## config.mk

```make
export PLATFORM = asap7
export DESIGN_NAME = mac_dot_seq
export DESIGN_NICKNAME = d
export VERILOG_FILES = /design/src/rtl/mac_dot_seq.sv
export SDC_FILE = /design/constraint.sdc
export NUM_CORES = 1
export LEC_CHECK = 0
export ABC_AREA = 0
export BUFFER_PORTS_ARGS = -buffer_cell BUFx2_ASAP7_75t_R
export CAP_MARGIN = 20
export CORE_UTILIZATION = 30
export CORNER = TC
export DETAILED_ROUTE_END_ITERATION = 8
export SYNTH_ARGS = -nofsm -noshare
export SYNTH_HDL_FRONTEND = slang
export SYNTH_SLANG_ARGS = --single-unit
```

## constraint.sdc

```tcl
# times in ps, capacitances in fF
create_clock -name clk -period 860 [get_ports clk]
set_clock_uncertainty 15 [all_clocks]
set_input_delay 215 -clock clk [delete_from_list [all_inputs] [get_ports clk]]
set_output_delay 215 -clock clk [all_outputs]
set_load 0.5 [all_outputs]
```

## src/rtl/mac_dot_seq.sv

```systemverilog
// Dot-product sequencer for the half-precision MAC: result = bias + sum a[k]*b[k].
// Fetches operand pairs from two synchronous RAMs and feeds the MAC result back as c.
module mac_dot_seq #(
  parameter int ADDR_W  = 8,
  parameter int MAC_LAT = 3
) (
  input  logic              clk,
  input  logic              areset,
  input  logic              start,
  input  logic              abort,
  input  logic [ADDR_W-1:0] len,
  input  logic [ADDR_W-1:0] base_a,
  input  logic [ADDR_W-1:0] base_b,
  input  logic [31:0]       bias,
  output logic              rd_en,
  output logic [ADDR_W-1:0] addr_a,
  output logic [ADDR_W-1:0] addr_b,
  input  logic [15:0]       rdata_a,
  input  logic [15:0]       rdata_b,
  output logic [15:0]       mac_a,
  output logic [15:0]       mac_b,
  output logic [31:0]       mac_c,
  input  logic [31:0]       mac_q,
  output logic              busy,
  output logic              done,
  output logic [31:0]       result
);

  localparam int W_W = (MAC_LAT < 2) ? 1 : $clog2(MAC_LAT + 1);
  localparam logic [W_W-1:0] W_LAST = W_W'(MAC_LAT);
  localparam logic [W_W-1:0] W_PRE  = W_W'(MAC_LAT - 1);

  typedef enum logic [2:0] {IDLE, FETCH, ISSUE, WAIT, DONE} state_t;

  state_t              state;
  logic [ADDR_W-1:0]   k;
  logic [ADDR_W-1:0]   len_r;
  logic [ADDR_W-1:0]   base_a_r;
  logic [ADDR_W-1:0]   base_b_r;
  logic signed [31:0]  acc;
  logic [W_W-1:0]      w;
  logic [ADDR_W:0]     k_ext_inc;
  logic [ADDR_W-1:0]   k_inc;
  logic                more;

  // Extra bit on the compare so k+1 never wraps before it is checked against len.
  assign k_ext_inc = {1'b0, k} + {{ADDR_W{1'b0}}, 1'b1};
  assign k_inc     = k_ext_inc[ADDR_W-1:0];
  assign more      = k_ext_inc < {1'b0, len_r};

  // Operand data arrives from the RAMs in the issue cycle itself, so the MAC feed is decoded.
  assign mac_a = (state == ISSUE) ? rdata_a : '0;
  assign mac_b = (state == ISSUE) ? rdata_b : '0;
  assign mac_c = (state == ISSUE) ? acc     : '0;

  always_ff @(posedge clk or posedge areset) begin
    if (areset) begin
      state    <= IDLE;
      k        <= '0;
      len_r    <= '0;
      base_a_r <= '0;
      base_b_r <= '0;
      acc      <= '0;
      w        <= '0;
      rd_en    <= 1'b0;
      addr_a   <= '0;
      addr_b   <= '0;
      busy     <= 1'b0;
      done     <= 1'b0;
      result   <= '0;
    end else begin
      rd_en <= 1'b0;
      done  <= 1'b0;
      if (state == IDLE) begin
        if (start) begin
          len_r    <= len;
          base_a_r <= base_a;
          base_b_r <= base_b;
          acc      <= bias;
          k        <= '0;
          busy     <= 1'b1;
          if (len != '0) begin
            state  <= FETCH;
            rd_en  <= 1'b1;
            addr_a <= base_a;
            addr_b <= base_b;
          end else begin
            state  <= DONE;
            done   <= 1'b1;
            result <= bias;
          end
        end
      end else if (abort) begin
        state <= IDLE;
        busy  <= 1'b0;
      end else begin
        case (state)
          FETCH: state <= ISSUE;
          ISSUE: begin
            state <= WAIT;
            w     <= W_W'(1);
            // With a single-cycle MAC the look-ahead read lands in the first wait cycle.
            if (MAC_LAT == 1 && more) begin
              rd_en  <= 1'b1;
              addr_a <= base_a_r + k_inc;
              addr_b <= base_b_r + k_inc;
            end
          end
          WAIT: begin
            if (w == W_LAST) begin
              acc <= mac_q;
              k   <= k_inc;
              if (more) begin
                state <= ISSUE;
              end else begin
                state  <= DONE;
                done   <= 1'b1;
                result <= mac_q;
              end
            end else begin
              w <= w + W_W'(1);
              if (w == W_PRE && more) begin
                rd_en  <= 1'b1;
                addr_a <= base_a_r + k_inc;
                addr_b <= base_b_r + k_inc;
              end
            end
          end
          DONE: begin
            state <= IDLE;
            busy  <= 1'b0;
          end
          default: begin
            state <= IDLE;
            busy  <= 1'b0;
          end
        endcase
      end
    end
  end

endmodule
```

[Word-level counts from Yosys, hierarchy flattened]
Index checks and enable logic that the tools add are counted.
Storage, ports and cells
  output and inout port bits: 115
  input port bits: 124
  flip-flop bits (word level): 120
  word-level logic and storage cells: 110
Operators by class
  $add $sub $neg: 4
  reductions and logical operators: 15
  muxes and demuxes: 61
  bitwise operators: 2
  eq/ne operators: 14
  $lt $le $gt $ge: 1
Operators with widths (count)
  32-bit two-way mux: 13
  8-bit two-way mux: 19
  16-bit two-way mux: 2
  1-bit two-way mux: 18
  3-bit two-way mux: 6
  8-bit adder: 2
  6-bit AND reduction: 2
  8-bit by 1-bit adder with 9-bit output (second input constant): 1
  9-bit by 8-bit < comparator with 1-bit output: 1
  3-bit one-hot mux with 3 select lines: 1
  2-bit != test (second input constant): 4
  4-bit AND reduction: 2
  2-bit nonzero test: 4
  8-bit nonzero test: 1
  3-bit by 2-bit equality test with 1-bit output (second input constant): 2
  2-bit by 1-bit != test with 1-bit output (second input constant): 3
  2-bit AND reduction: 3
  2-bit equality test (second input constant): 2
  4-bit != test (second input constant): 1
  2-bit one-hot mux with 2 select lines: 1
  3-bit by 1-bit equality test with 1-bit output (second input constant): 1
  3-bit zero test: 1
  3-bit by 1-bit != test with 1-bit output (second input constant): 1
  3-bit OR reduction: 1
  other kinds (4): 5

[Longest topological paths before layout]
Gate-level depths: netlist of run 1.
  word-level depth: 8
  mapped depth: 14
  depth with buffers taken out: 13

[Least setup slack after synthesis of run 1]
Ideal clock, no wire load.
  kind: flip-flop to flip-flop
  start point: reg k[4]
  end point: reg addr_a[0]
  required time: 819.9 ps
  slack: 326.9 ps
  arrival: 493.0 ps
  path buffers: 3
  setup time: 25.1 ps
  stages on the path, launching flop included: 15
  clock period less this slack: 533.1 ps
  cell sequence: DFFASRHQNx1 BUFx6f OR5x1 BUFx6f OR3x1 INVx3 FAx1 AO221x1 OR4x1 AO21x2 AOI22x1 INVx3 BUFx6f OA211x2 AOI21x1
On the way
  longest elaborated chain between the ends: 5
RTL lines
  start, declared: line 36  | logic [ADDR_W-1:0] k;
  start signal, assigned: line 112  | k <= k_inc;
  8-bit by 1-bit adder with 9-bit output: line 47  | assign k_ext_inc = {1'b0, k} + {{ADDR_W{1'b0}}, 1'b1};
  9-bit by 8-bit < comparator with 1-bit output: line 49  | assign more = k_ext_inc < {1'b0, len_r};
  1-bit logical AND: line 122  | if (w == W_PRE && more) begin
  2-bit nonzero test (no line)
  6-bit AND reduction (no line)
  end signal, assigned: line 85  | addr_a <= base_a;
  end signal, assigned: line 105  | addr_a <= base_a_r + k_inc;
  end signal, assigned: line 124  | addr_a <= base_a_r + k_inc;
  end, declared: line 16  | output logic [ADDR_W-1:0] addr_a,
Every way passes these cells.
A chain may end at the register's enable or synchronous reset.

[Final worst setup path of run 1]
  start point: reg k[1]
  end point: reg result[0]
On the way
  longest elaborated chain between the ends: 4
RTL lines
  8-bit by 1-bit adder with 9-bit output: line 47
  9-bit by 8-bit < comparator with 1-bit output: line 49
  2-bit by 1-bit != test with 1-bit output (no line)
  6-bit AND reduction (no line)
  end signal, assigned: line 90  | result <= bias;
  end signal, assigned: line 118  | result <= mac_q;
  end, declared: line 26  | output logic [31:0] result
Every way passes these cells.

==> flow_summary.ini, run 1 <==
[setup_path]
path_class = reg2reg
cp_slowest_stage_delay_ps = 92
cp-start-kind = flop
crit_arrival_ps = 679
crit_path_end_kind = flop
slowest_stage = DFFASRHQNx1
path_buf_inv = 3
path_max_fanout = 34
crit_chain = OR5x1 > OR3x1 > INVx3 > FAx1 > AO221x1 > OR4x1 > AO21x2 > AOI21x1 > BUFx3 > AOI21x1 > BUFx3 > OA22x2
worstPathRequired_ps = 920
crit_family = simple AND/OR/NAND/NOR gates

[cells_and_area]
ff_latch_area_sq_um = 45.5
layout-drive-gt1-share_pct = 45.7
area_delta_synth_final_pct = 26.8
fill_cells = 1761
multi_input_area_sq_um = 53.4
diodes = 0
layout.cells.non_filler = 1265
final_nets = 1245

[pwr]
combPwrFrac_pct = 50.2
internal_power_mw = 0.623
irDropWorstVdd_uv = 1740
swShare_pct = 36.4
leakage_nw = 106
p_per_area_mw_per_mm2 = 7240
seqPwrFrac_pct = 32.0
p_switching_mw = 0.357
p_clk_share_pct = 17.8

[timing]
fin_crit_sh_pct = 71.9
period_minus_slack_ps = 619
tightest_slew_ps = 210
max_freq_mhz = 1620
fin_tns_setup_ps = 0
rsz0062_at_grt = false
slew-limit-headroom_pct = 34.4
drv_slew = 0
setup_viol = 0
hold_viol = 0

[floorplan]
std_cell_rows = 69
ios = 239
die_y_um = 20.9
dieArea_sq_um = 435
start_util_pct = 30.5
core_area_sq_um = 350
fp.dieW_um = 20.9

[clocking]
cts_resized = 0
worstSkewPairLatency_ps = 84
cts_setup_buffers = 0
cts.sinks = 120
clkTransAtPathRegs_ps = 15
clockBufferDepth = 2
hold_buffers = 0
cts_buffers = 17
cts_tree = built
cts_root_buf = BUFx4
cts.htree.levels = 4

[routing]
drc_errors = 0
routed_wl_um = 2680
antenna_left = 0
vias = 8347
wl_per_cell_um = 2.12
dr.pass1.iters = 3
dr.first_iter.drc_count = 225
vias_per_cell = 6.60

[placement]
dp_hpwl_um = 2000
routabilityCongestion = 0.554
port_buffers = 238
dp.cells = 1233

[synthesis]
synth_cells = 779
yosysWarnings = 1
synth_most_common_cell = DFFASRHQNx1
ys.flop_type = DFFASRHQNx1
synth_common_cells = 120 x DFFASRHQNx1, 96 x NAND2x1, 84 x INVx1
synthTopCellsByArea = DFFASRHQNx1 43%, NAND2x1 7.9%, AND2x2 6.8%
netlist.area_leader.share_pct = 42.6
async_flop_share_pct = 100
syn_avg_cell_area_sq_um = 0.137
ys_seq_elements = 120
ys_seq_area_share_pct = 42.6
synth.distinct_cells = 37
synth_area_sq_um = 107
synth.largest_area_cell = DFFASRHQNx1

[global_route]
grt_util_all_layers_pct = 7.33
grt_pass1_wl_um = 4050
m3_usage_pct = 14.4
busiest_layer = M2
first_global_vias = 7532
overflow = 0
grt.m4_usage_pct = 2.91
m2_usage_pct = 16.3
grt_max_degree = 67

[job]
maxCapViolCount = 0

[run_status]
status = complete, no violations

[min_path]
hp-class = reg2reg
==> worst reg2reg max path: stages (launching register included) <==
cell	delay [ps]
DFFASRHQNx1	92
OR5x1	85
OR3x1	53
INVx3	25
FAx1	46
AO221x1	35
OR4x1	39
AO21x2	32
AOI21x1	13
BUFx3	54
AOI21x1	21
BUFx3	50
OA22x2	51
==> cell usage in the layout, fill, tap and decap left out, types with 9 or more instances in the layout <==
cell / netlist / layout
XNOR2x2: 16 / 16
NAND2x1: 96 / 96
INVx1: 84 / 83
AO21x1: 68 / 68
BUFx10: 0 / 16
DFFASRHQNx1: 120 / 120
OA22x2: 32 / 32
AND3x1: 12 / 12
AND2x2: 83 / 83
OR3x1: 21 / 21
BUFx3: 2 / 9
BUFx2: 46 / 239
OA21x2: 68 / 68
NOR2x1: 37 / 37
TIEHIx1: 1 / 120
OA211x2: 13 / 13
==> metrics by stage <==
step	setup WS (ps)	total power, mW	hold WS, ps	util, %	area, sq um
6_report	241	0.979	43.1	38.6	135
5_1_grt	219	1.02	45.1	38.6	135
4_1_cts	248	0.987	43.2	38.6	135
3_5_place_dp	231	0.811	43.0	37.2	130
3_3_place_gp	234	0.809	43.1	37.2	130
2_1_floorplan	308	0.710	41.0	-	112
==> cells by family after synthesis <==
kind of cell,share of synthesized area [%]
adder cells (fa/ha/maj),2.08
XOR/XNOR,3.47
AND/OR/NAND/NOR,23.4
other,0.0410
AO/OA/AOI/OAI,21.1
flip-flops,42.6
buffers and inverters,7.30
==> state kept, by name (all words and copies together), names as in the netlist <==
| signal | count |
|---|---|
| acc | 32 |
| result | 32 |
| addr_a | 8 |
| addr_b | 8 |
| base_a_r | 8 |
| base_b_r | 8 |
| k | 8 |
| len_r | 8 |
| state | 3 |
| w | 2 |
| busy | 1 |
| done | 1 |
| rd_en | 1 |
==> routing by layer <==
| layer | part of all wire (%) | wire [um] |
|---|---|---|
| M7 | 0 | 0 |
| M6 | 0 | 0 |
| M5 | 4.5 | 122 |
| M4 | 10 | 271 |
| M3 | 47 | 1260 |
| M2 | 38 | 1030 |
==> worst paths after layout <==
path / from / end / slack, ps / cells past startpoint
worst max register to register: k[1] / result[0] / 241 / 12
max in group asynchronous: areset / acc[21] / 506 / 3
min in group asynchronous: areset / addr_a[1] / 145 / 2
worst min-delay path: addr_b[6] / addr_b[6] / 43 / 1
worst min register to register: addr_b[6] / addr_b[6] / 43 / 1
worst max-delay path: k[1] / result[0] / 241 / 12
==> final cells by class <==
class	count	area share, %
Clock buffer	22	3.06
Clock inverter	10	0.615
Inverter	86	2.85
Multi-Input combinational cell	521	39.5
Sequential cell	120	33.6
Tap cell	138	2.98
Tie cell	120	3.88
Timing Repair Buffer	248	13.5
==> power by group through the flow <==
stage	registers, mW	logic, mW	clock network (mW)
5_1_grt	0.318	0.520	0.183
3_5_place_dp	0.316	0.495	0
6_report	0.313	0.492	0.175
2_1_floorplan	0.304	0.406	0
4_1_cts	0.313	0.497	0.177
3_3_place_gp	0.317	0.492	0
(Power assumes the default switching activity.)
==> run 2, diff against run 1 <==
==> constraint.sdc (replaced) <==
# times in ps, capacitances in fF
create_clock -name clk -period 620 [get_ports clk]
set_clock_uncertainty 15 [all_clocks]
set_input_delay 155 -clock clk [delete_from_list [all_inputs] [get_ports clk]]
set_output_delay 155 -clock clk [all_outputs]
set_load 0.5 [all_outputs]
==> flow_summary.ini, run 2 (synthesized netlist as in run 1, its figures left out) <==
[timing]
fin_tns_setup_ps = 0
setup_viol = 0
fin_crit_sh_pct = 86.9
drv_slew = 0
rsz0062_at_grt = false
hold_viol = 0
slew-limit-headroom_pct = 34.4
whs_ps = 42.8
timing.final.ws_setup_ps = 81.5
tightest_slew_ps = 210
max_freq_mhz = 1860
period_minus_slack_ps = 539

[routing]
wl_per_cell_um = 2.14
dr.first_iter.drc_count = 192
dr.pass1.iters = 4
vias = 8297
drc_errors = 0
antenna_left = 0
vias_per_cell = 6.53
routed_wl_um = 2720

[setup_path]
crit_path_end_kind = flop
crit_top_cell = AOI21x1
r2r_start = k[4]
cp-start-kind = flop
worst-r2r-setup-slack_ps = 81
path_class = reg2reg
slowest_stage = DFFASRHQNx1
cp_slowest_stage_delay_ps = 82
reg2reg_to = result[6]
crit_arrival_ps = 601
reg2regPathDepth = 11
crit_chain = OR5x1 > OR3x1 > INVx3 > FAx1 > AO221x1 > OR4x1 > AO21x2 > AOI21x1 > AOI21x1 > BUFx10 > OA22x2
worstPathRequired_ps = 682
path_max_fanout = 18

[cells_and_area]
area_delta_synth_final_pct = 27.7
diodes = 0
layout_common_cells = 239 x BUFx2, 120 x DFFASRHQNx1, 120 x TIEHIx1
final_util_pct = 38.9
final_nets = 1250
final_common_cell = BUFx2
fin_area_sq_um = 136
reg_top3 = acc x32, result x32
layout-drive-gt1-share_pct = 45.9
layout.cells.non_filler = 1270

[placement]
dp_hpwl_um = 2000
dp.cells = 1238
place_area_sq_um = 131
routabilityCongestion = 0.576
post-place-ws_ps = 90.3
port_buffers = 238

[clocking]
cts.htree.levels = 4
clkTransAtPathRegs_ps = 15
worstSkewPairLatency_ps = 86
hold_buffers = 0
cts_resized = 0
cts.sinks = 120
clockBufferDepth = 2
cts_setup_buffers = 0
cts_buffers = 17
cts_root_buf = BUFx4
cts_tree = built

[pwr]
p_per_area_mw_per_mm2 = 10100
seqPwrFrac_pct = 31.2
p_switching_mw = 0.498
internal_power_mw = 0.882
irDropWorstVdd_uv = 2110
power_mw = 1.38
combPwrFrac_pct = 50.2
leakage_nw = 108
swShare_pct = 36.1
p_clk_share_pct = 18.6

[floorplan]
ios = 239
start_util_pct = 30.5
std_cell_rows = 69
core_area_sq_um = 350
die_y_um = 20.9
fp.dieW_um = 20.9
dieArea_sq_um = 435

[min_path]
hold_start = addr_a[5]
whs_endpoint = addr_a[5]
hp-class = reg2reg
holdPathStages = 1

[global_route]
grt_pass1_wl_um = 4130
overflow = 0
grt_max_degree = 62
first_global_vias = 7734
grt_util_all_layers_pct = 7.48

[job]
maxCapViolCount = 0

[run_status]
status = complete, no violations
-- run 2: worst max path at each step --
| stage | slack (ps) | endpoint | start |
|---|---|---|---|
| after floorplan | 87 | addr_a[0] | k[4] |
| after global placement | 71 | result[26] | k[4] |
| after detailed placement | 90 | result[4] | k[4] |
| after CTS | 83 | mac_b[6] | state[1] |
| after global routing | 64 | result[6] | k[4] |
| final | 81 | result[6] | k[4] |
-- run 2: power groups by stage --
| stage | registers, mW | logic [mW] | clock network [mW] |
|---|---|---|---|
| after global routing | 0.437 | 0.732 | 0.268 |
| after detailed placement | 0.435 | 0.696 | 0 |
| after global placement | 0.435 | 0.696 | 0 |
| after CTS | 0.431 | 0.700 | 0.260 |
| final | 0.431 | 0.692 | 0.257 |
| after floorplan | 0.422 | 0.563 | 0 |
-- run 2: critical path: cells and delay by family (launching register included) --
family,cells,cell delay [ps]
DFF,1,82
and+or+nand+nor,3,142
adders and majority gates,1,43
AOI/OAI and AO/OA,5,161
buffers and inverters,2,77
-- run 2: final cells by class --
| type | count | area, sq um |
|---|---|---|
| Tie cell | 120 | 5.25 |
| Multi-Input combinational cell | 521 | 53.4 |
| Clock buffer | 24 | 4.58 |
| Tap cell | 138 | 4.02 |
| Sequential cell | 120 | 45.5 |
| Inverter | 86 | 3.85 |
| Timing Repair Buffer | 253 | 19.0 |
| Fill cell | 1810 | 214 |
| Clock inverter | 8 | 0.700 |
-- run 2: metal layers --
metal	GRT usage [%]	up-vias	wire (um)
M1	-	3110	-
M2	16.9	4533	1050
M3	14.6	514	1250
M4	2.85	140	278
M5	2.40	0	137
M6	0	0	0
M7	0	-	0
==> run 3, diff against run 2 <==
--- a/config.mk
+++ b/config.mk
@@ -6,11 +6,11 @@
 export NUM_CORES = 1
 export LEC_CHECK = 0
 export ABC_AREA = 0
-export BUFFER_PORTS_ARGS = -buffer_cell BUFx2_ASAP7_75t_R
 export CAP_MARGIN = 20
 export CORE_UTILIZATION = 30
 export CORNER = TC
 export DETAILED_ROUTE_END_ITERATION = 8
+export DONT_BUFFER_PORTS = 1
 export SYNTH_ARGS = -nofsm -noshare
 export SYNTH_HDL_FRONTEND = slang
 export SYNTH_SLANG_ARGS = --single-unit
==> flow_summary.ini, run 3 (synthesized netlist as in run 1, its figures left out) <==
[routing]
routed_wl_um = 2600
wl_m3_um = 1170
wl_m2_um = 999
vias_per_cell = 7.13
antenna_left = 0
dr.pass1.iters = 4
wl_m4_um = 270
vias = 7364
dr.first_iter.drc_count = 104
drc_errors = 0
wl_per_cell_um = 2.52

[floorplan]
die_y_um = 20.9
start_util_pct = 30.5
ios = 239
dieArea_sq_um = 435
fp.dieW_um = 20.9
std_cell_rows = 69
core_area_sq_um = 350

[setup_path]
reg2reg_to = result[25]
crit_arrival_ps = 597
worstPathRequired_ps = 681
path_class = reg2reg
path_max_fanout = 18
cp-start-kind = flop
reg2regPathDepth = 11
crit_path_end_kind = flop
r2r_start = k[4]
worst-r2r-setup-slack_ps = 84

[timing]
rsz0062_at_grt = false
tightest_slew_ps = 246
fin_crit_sh_pct = 86.5
slew-limit-headroom_pct = 23.2
fin_tns_setup_ps = 0
setup_viol = 0
max_freq_mhz = 1870
drv_slew = 0
whs_ps = 42.9
period_minus_slack_ps = 536
timing.final.ws_setup_ps = 83.8
hold_viol = 0

[min_path]
whs_endpoint = addr_b[5]
hold_start = addr_b[5]
holdPathStages = 1
hp-class = reg2reg

[job]
maxCapViolCount = 0

[clocking]
cts.htree.levels = 4
clockBufferDepth = 2
cts_resized = 0
worstSkewPairLatency_ps = 84
cts_root_buf = BUFx4
hold_buffers = 0
cts_buffers = 17
cts.sinks = 120
cts_setup_buffers = 0
cts_tree = built
clkTransAtPathRegs_ps = 13

[cells_and_area]
final_nets = 1013
fill_cells = 1658
area_delta_synth_final_pct = 11.4
layout-drive-gt1-share_pct = 31.6
diodes = 0
reg_top3 = acc x32, result x32
final_util_pct = 33.9
layout_common_cells = 120 x DFFASRHQNx1, 120 x TIEHIx1, 96 x NAND2x1

[pwr]
p_per_area_mw_per_mm2 = 10900
irDropWorstVdd_uv = 2160
leakage_nw = 86.9

[placement]
dp_hpwl_um = 1920
post-place-ws_ps = 87.6
port_buffers = 0
routabilityCongestion = 0.545

[global_route]
grt_max_degree = 66
overflow = 0
first_global_vias = 6761
grt_pass1_wl_um = 3870
grt_util_all_layers_pct = 7.18

[run_status]
status = complete, no violations
[run 3: worst max-delay path by stage]
stage | to | cells past startpoint | slack, ps | startpoint
2_1_floorplan | addr_a[0] | 14 | 87 | k[4]
3_3_place_gp | result[7] | 11 | 93 | k[4]
3_5_place_dp | result[25] | 11 | 88 | k[4]
4_1_cts | result[7] | 11 | 83 | k[4]
5_1_grt | result[24] | 11 | 68 | k[4]
6_report | result[25] | 11 | 84 | k[4]
[run 3: area by class of cell]
type	count	area (sq um)	share of cell area (%)
Timing Repair Buffer	16	1.63	1.37
Inverter	86	3.85	3.24
Tie cell	120	5.25	4.42
Clock buffer	27	4.87	4.10
Clock inverter	5	0.379	0.319
Sequential cell	120	45.5	38.3
Tap cell	138	4.02	3.39
Multi-Input combinational cell	521	53.4	44.9
[run 3: metrics by stage]
stage               instance area [sq um]  std cells  power, mW
floorplan                             112        898      0.985
global placement                      114       1001       1.04
detailed placement                    114       1001       1.05
CTS                                   119       1033       1.31
global route                          119       1033       1.35
finish                                119       1033       1.29
[run 3: worst max-delay path, cell delays in order, from the launching register on]
cell and delay (ps):
DFFASRHQNx1 82, OR5x1 58, OR3x1 46, INVx3 24, FAx1 43, AO221x1 35, OR4x1 38, AO21x2 32
AOI21x1 18, AOI21x1 54, BUFx6f 47, OA22x2 30
[run 3: report_power, final]
| group | switching (mW) | internal, mW | total, mW | leakage, nW |
|---|---|---|---|---|
| sequential | 0.0774 | 0.354 | 0.431 | 22.5 |
| combinational | 0.301 | 0.308 | 0.609 | 56.9 |
| clock | 0.0938 | 0.160 | 0.254 | 7.45 |
| total | 0.472 | 0.823 | 1.29 | 86.9 |
[run 3: routing by layer]
layer | vias to the layer above | track usage [%] | share of wire, %
M1 | 2637 | - | -
M2 | 4087 | 16.0 | 38
M3 | 494 | 13.5 | 45
M4 | 146 | 3.11 | 10
M5 | 0 | 2.87 | 6.3
M6 | 0 | 0 | 0
M7 | - | 0 | 0
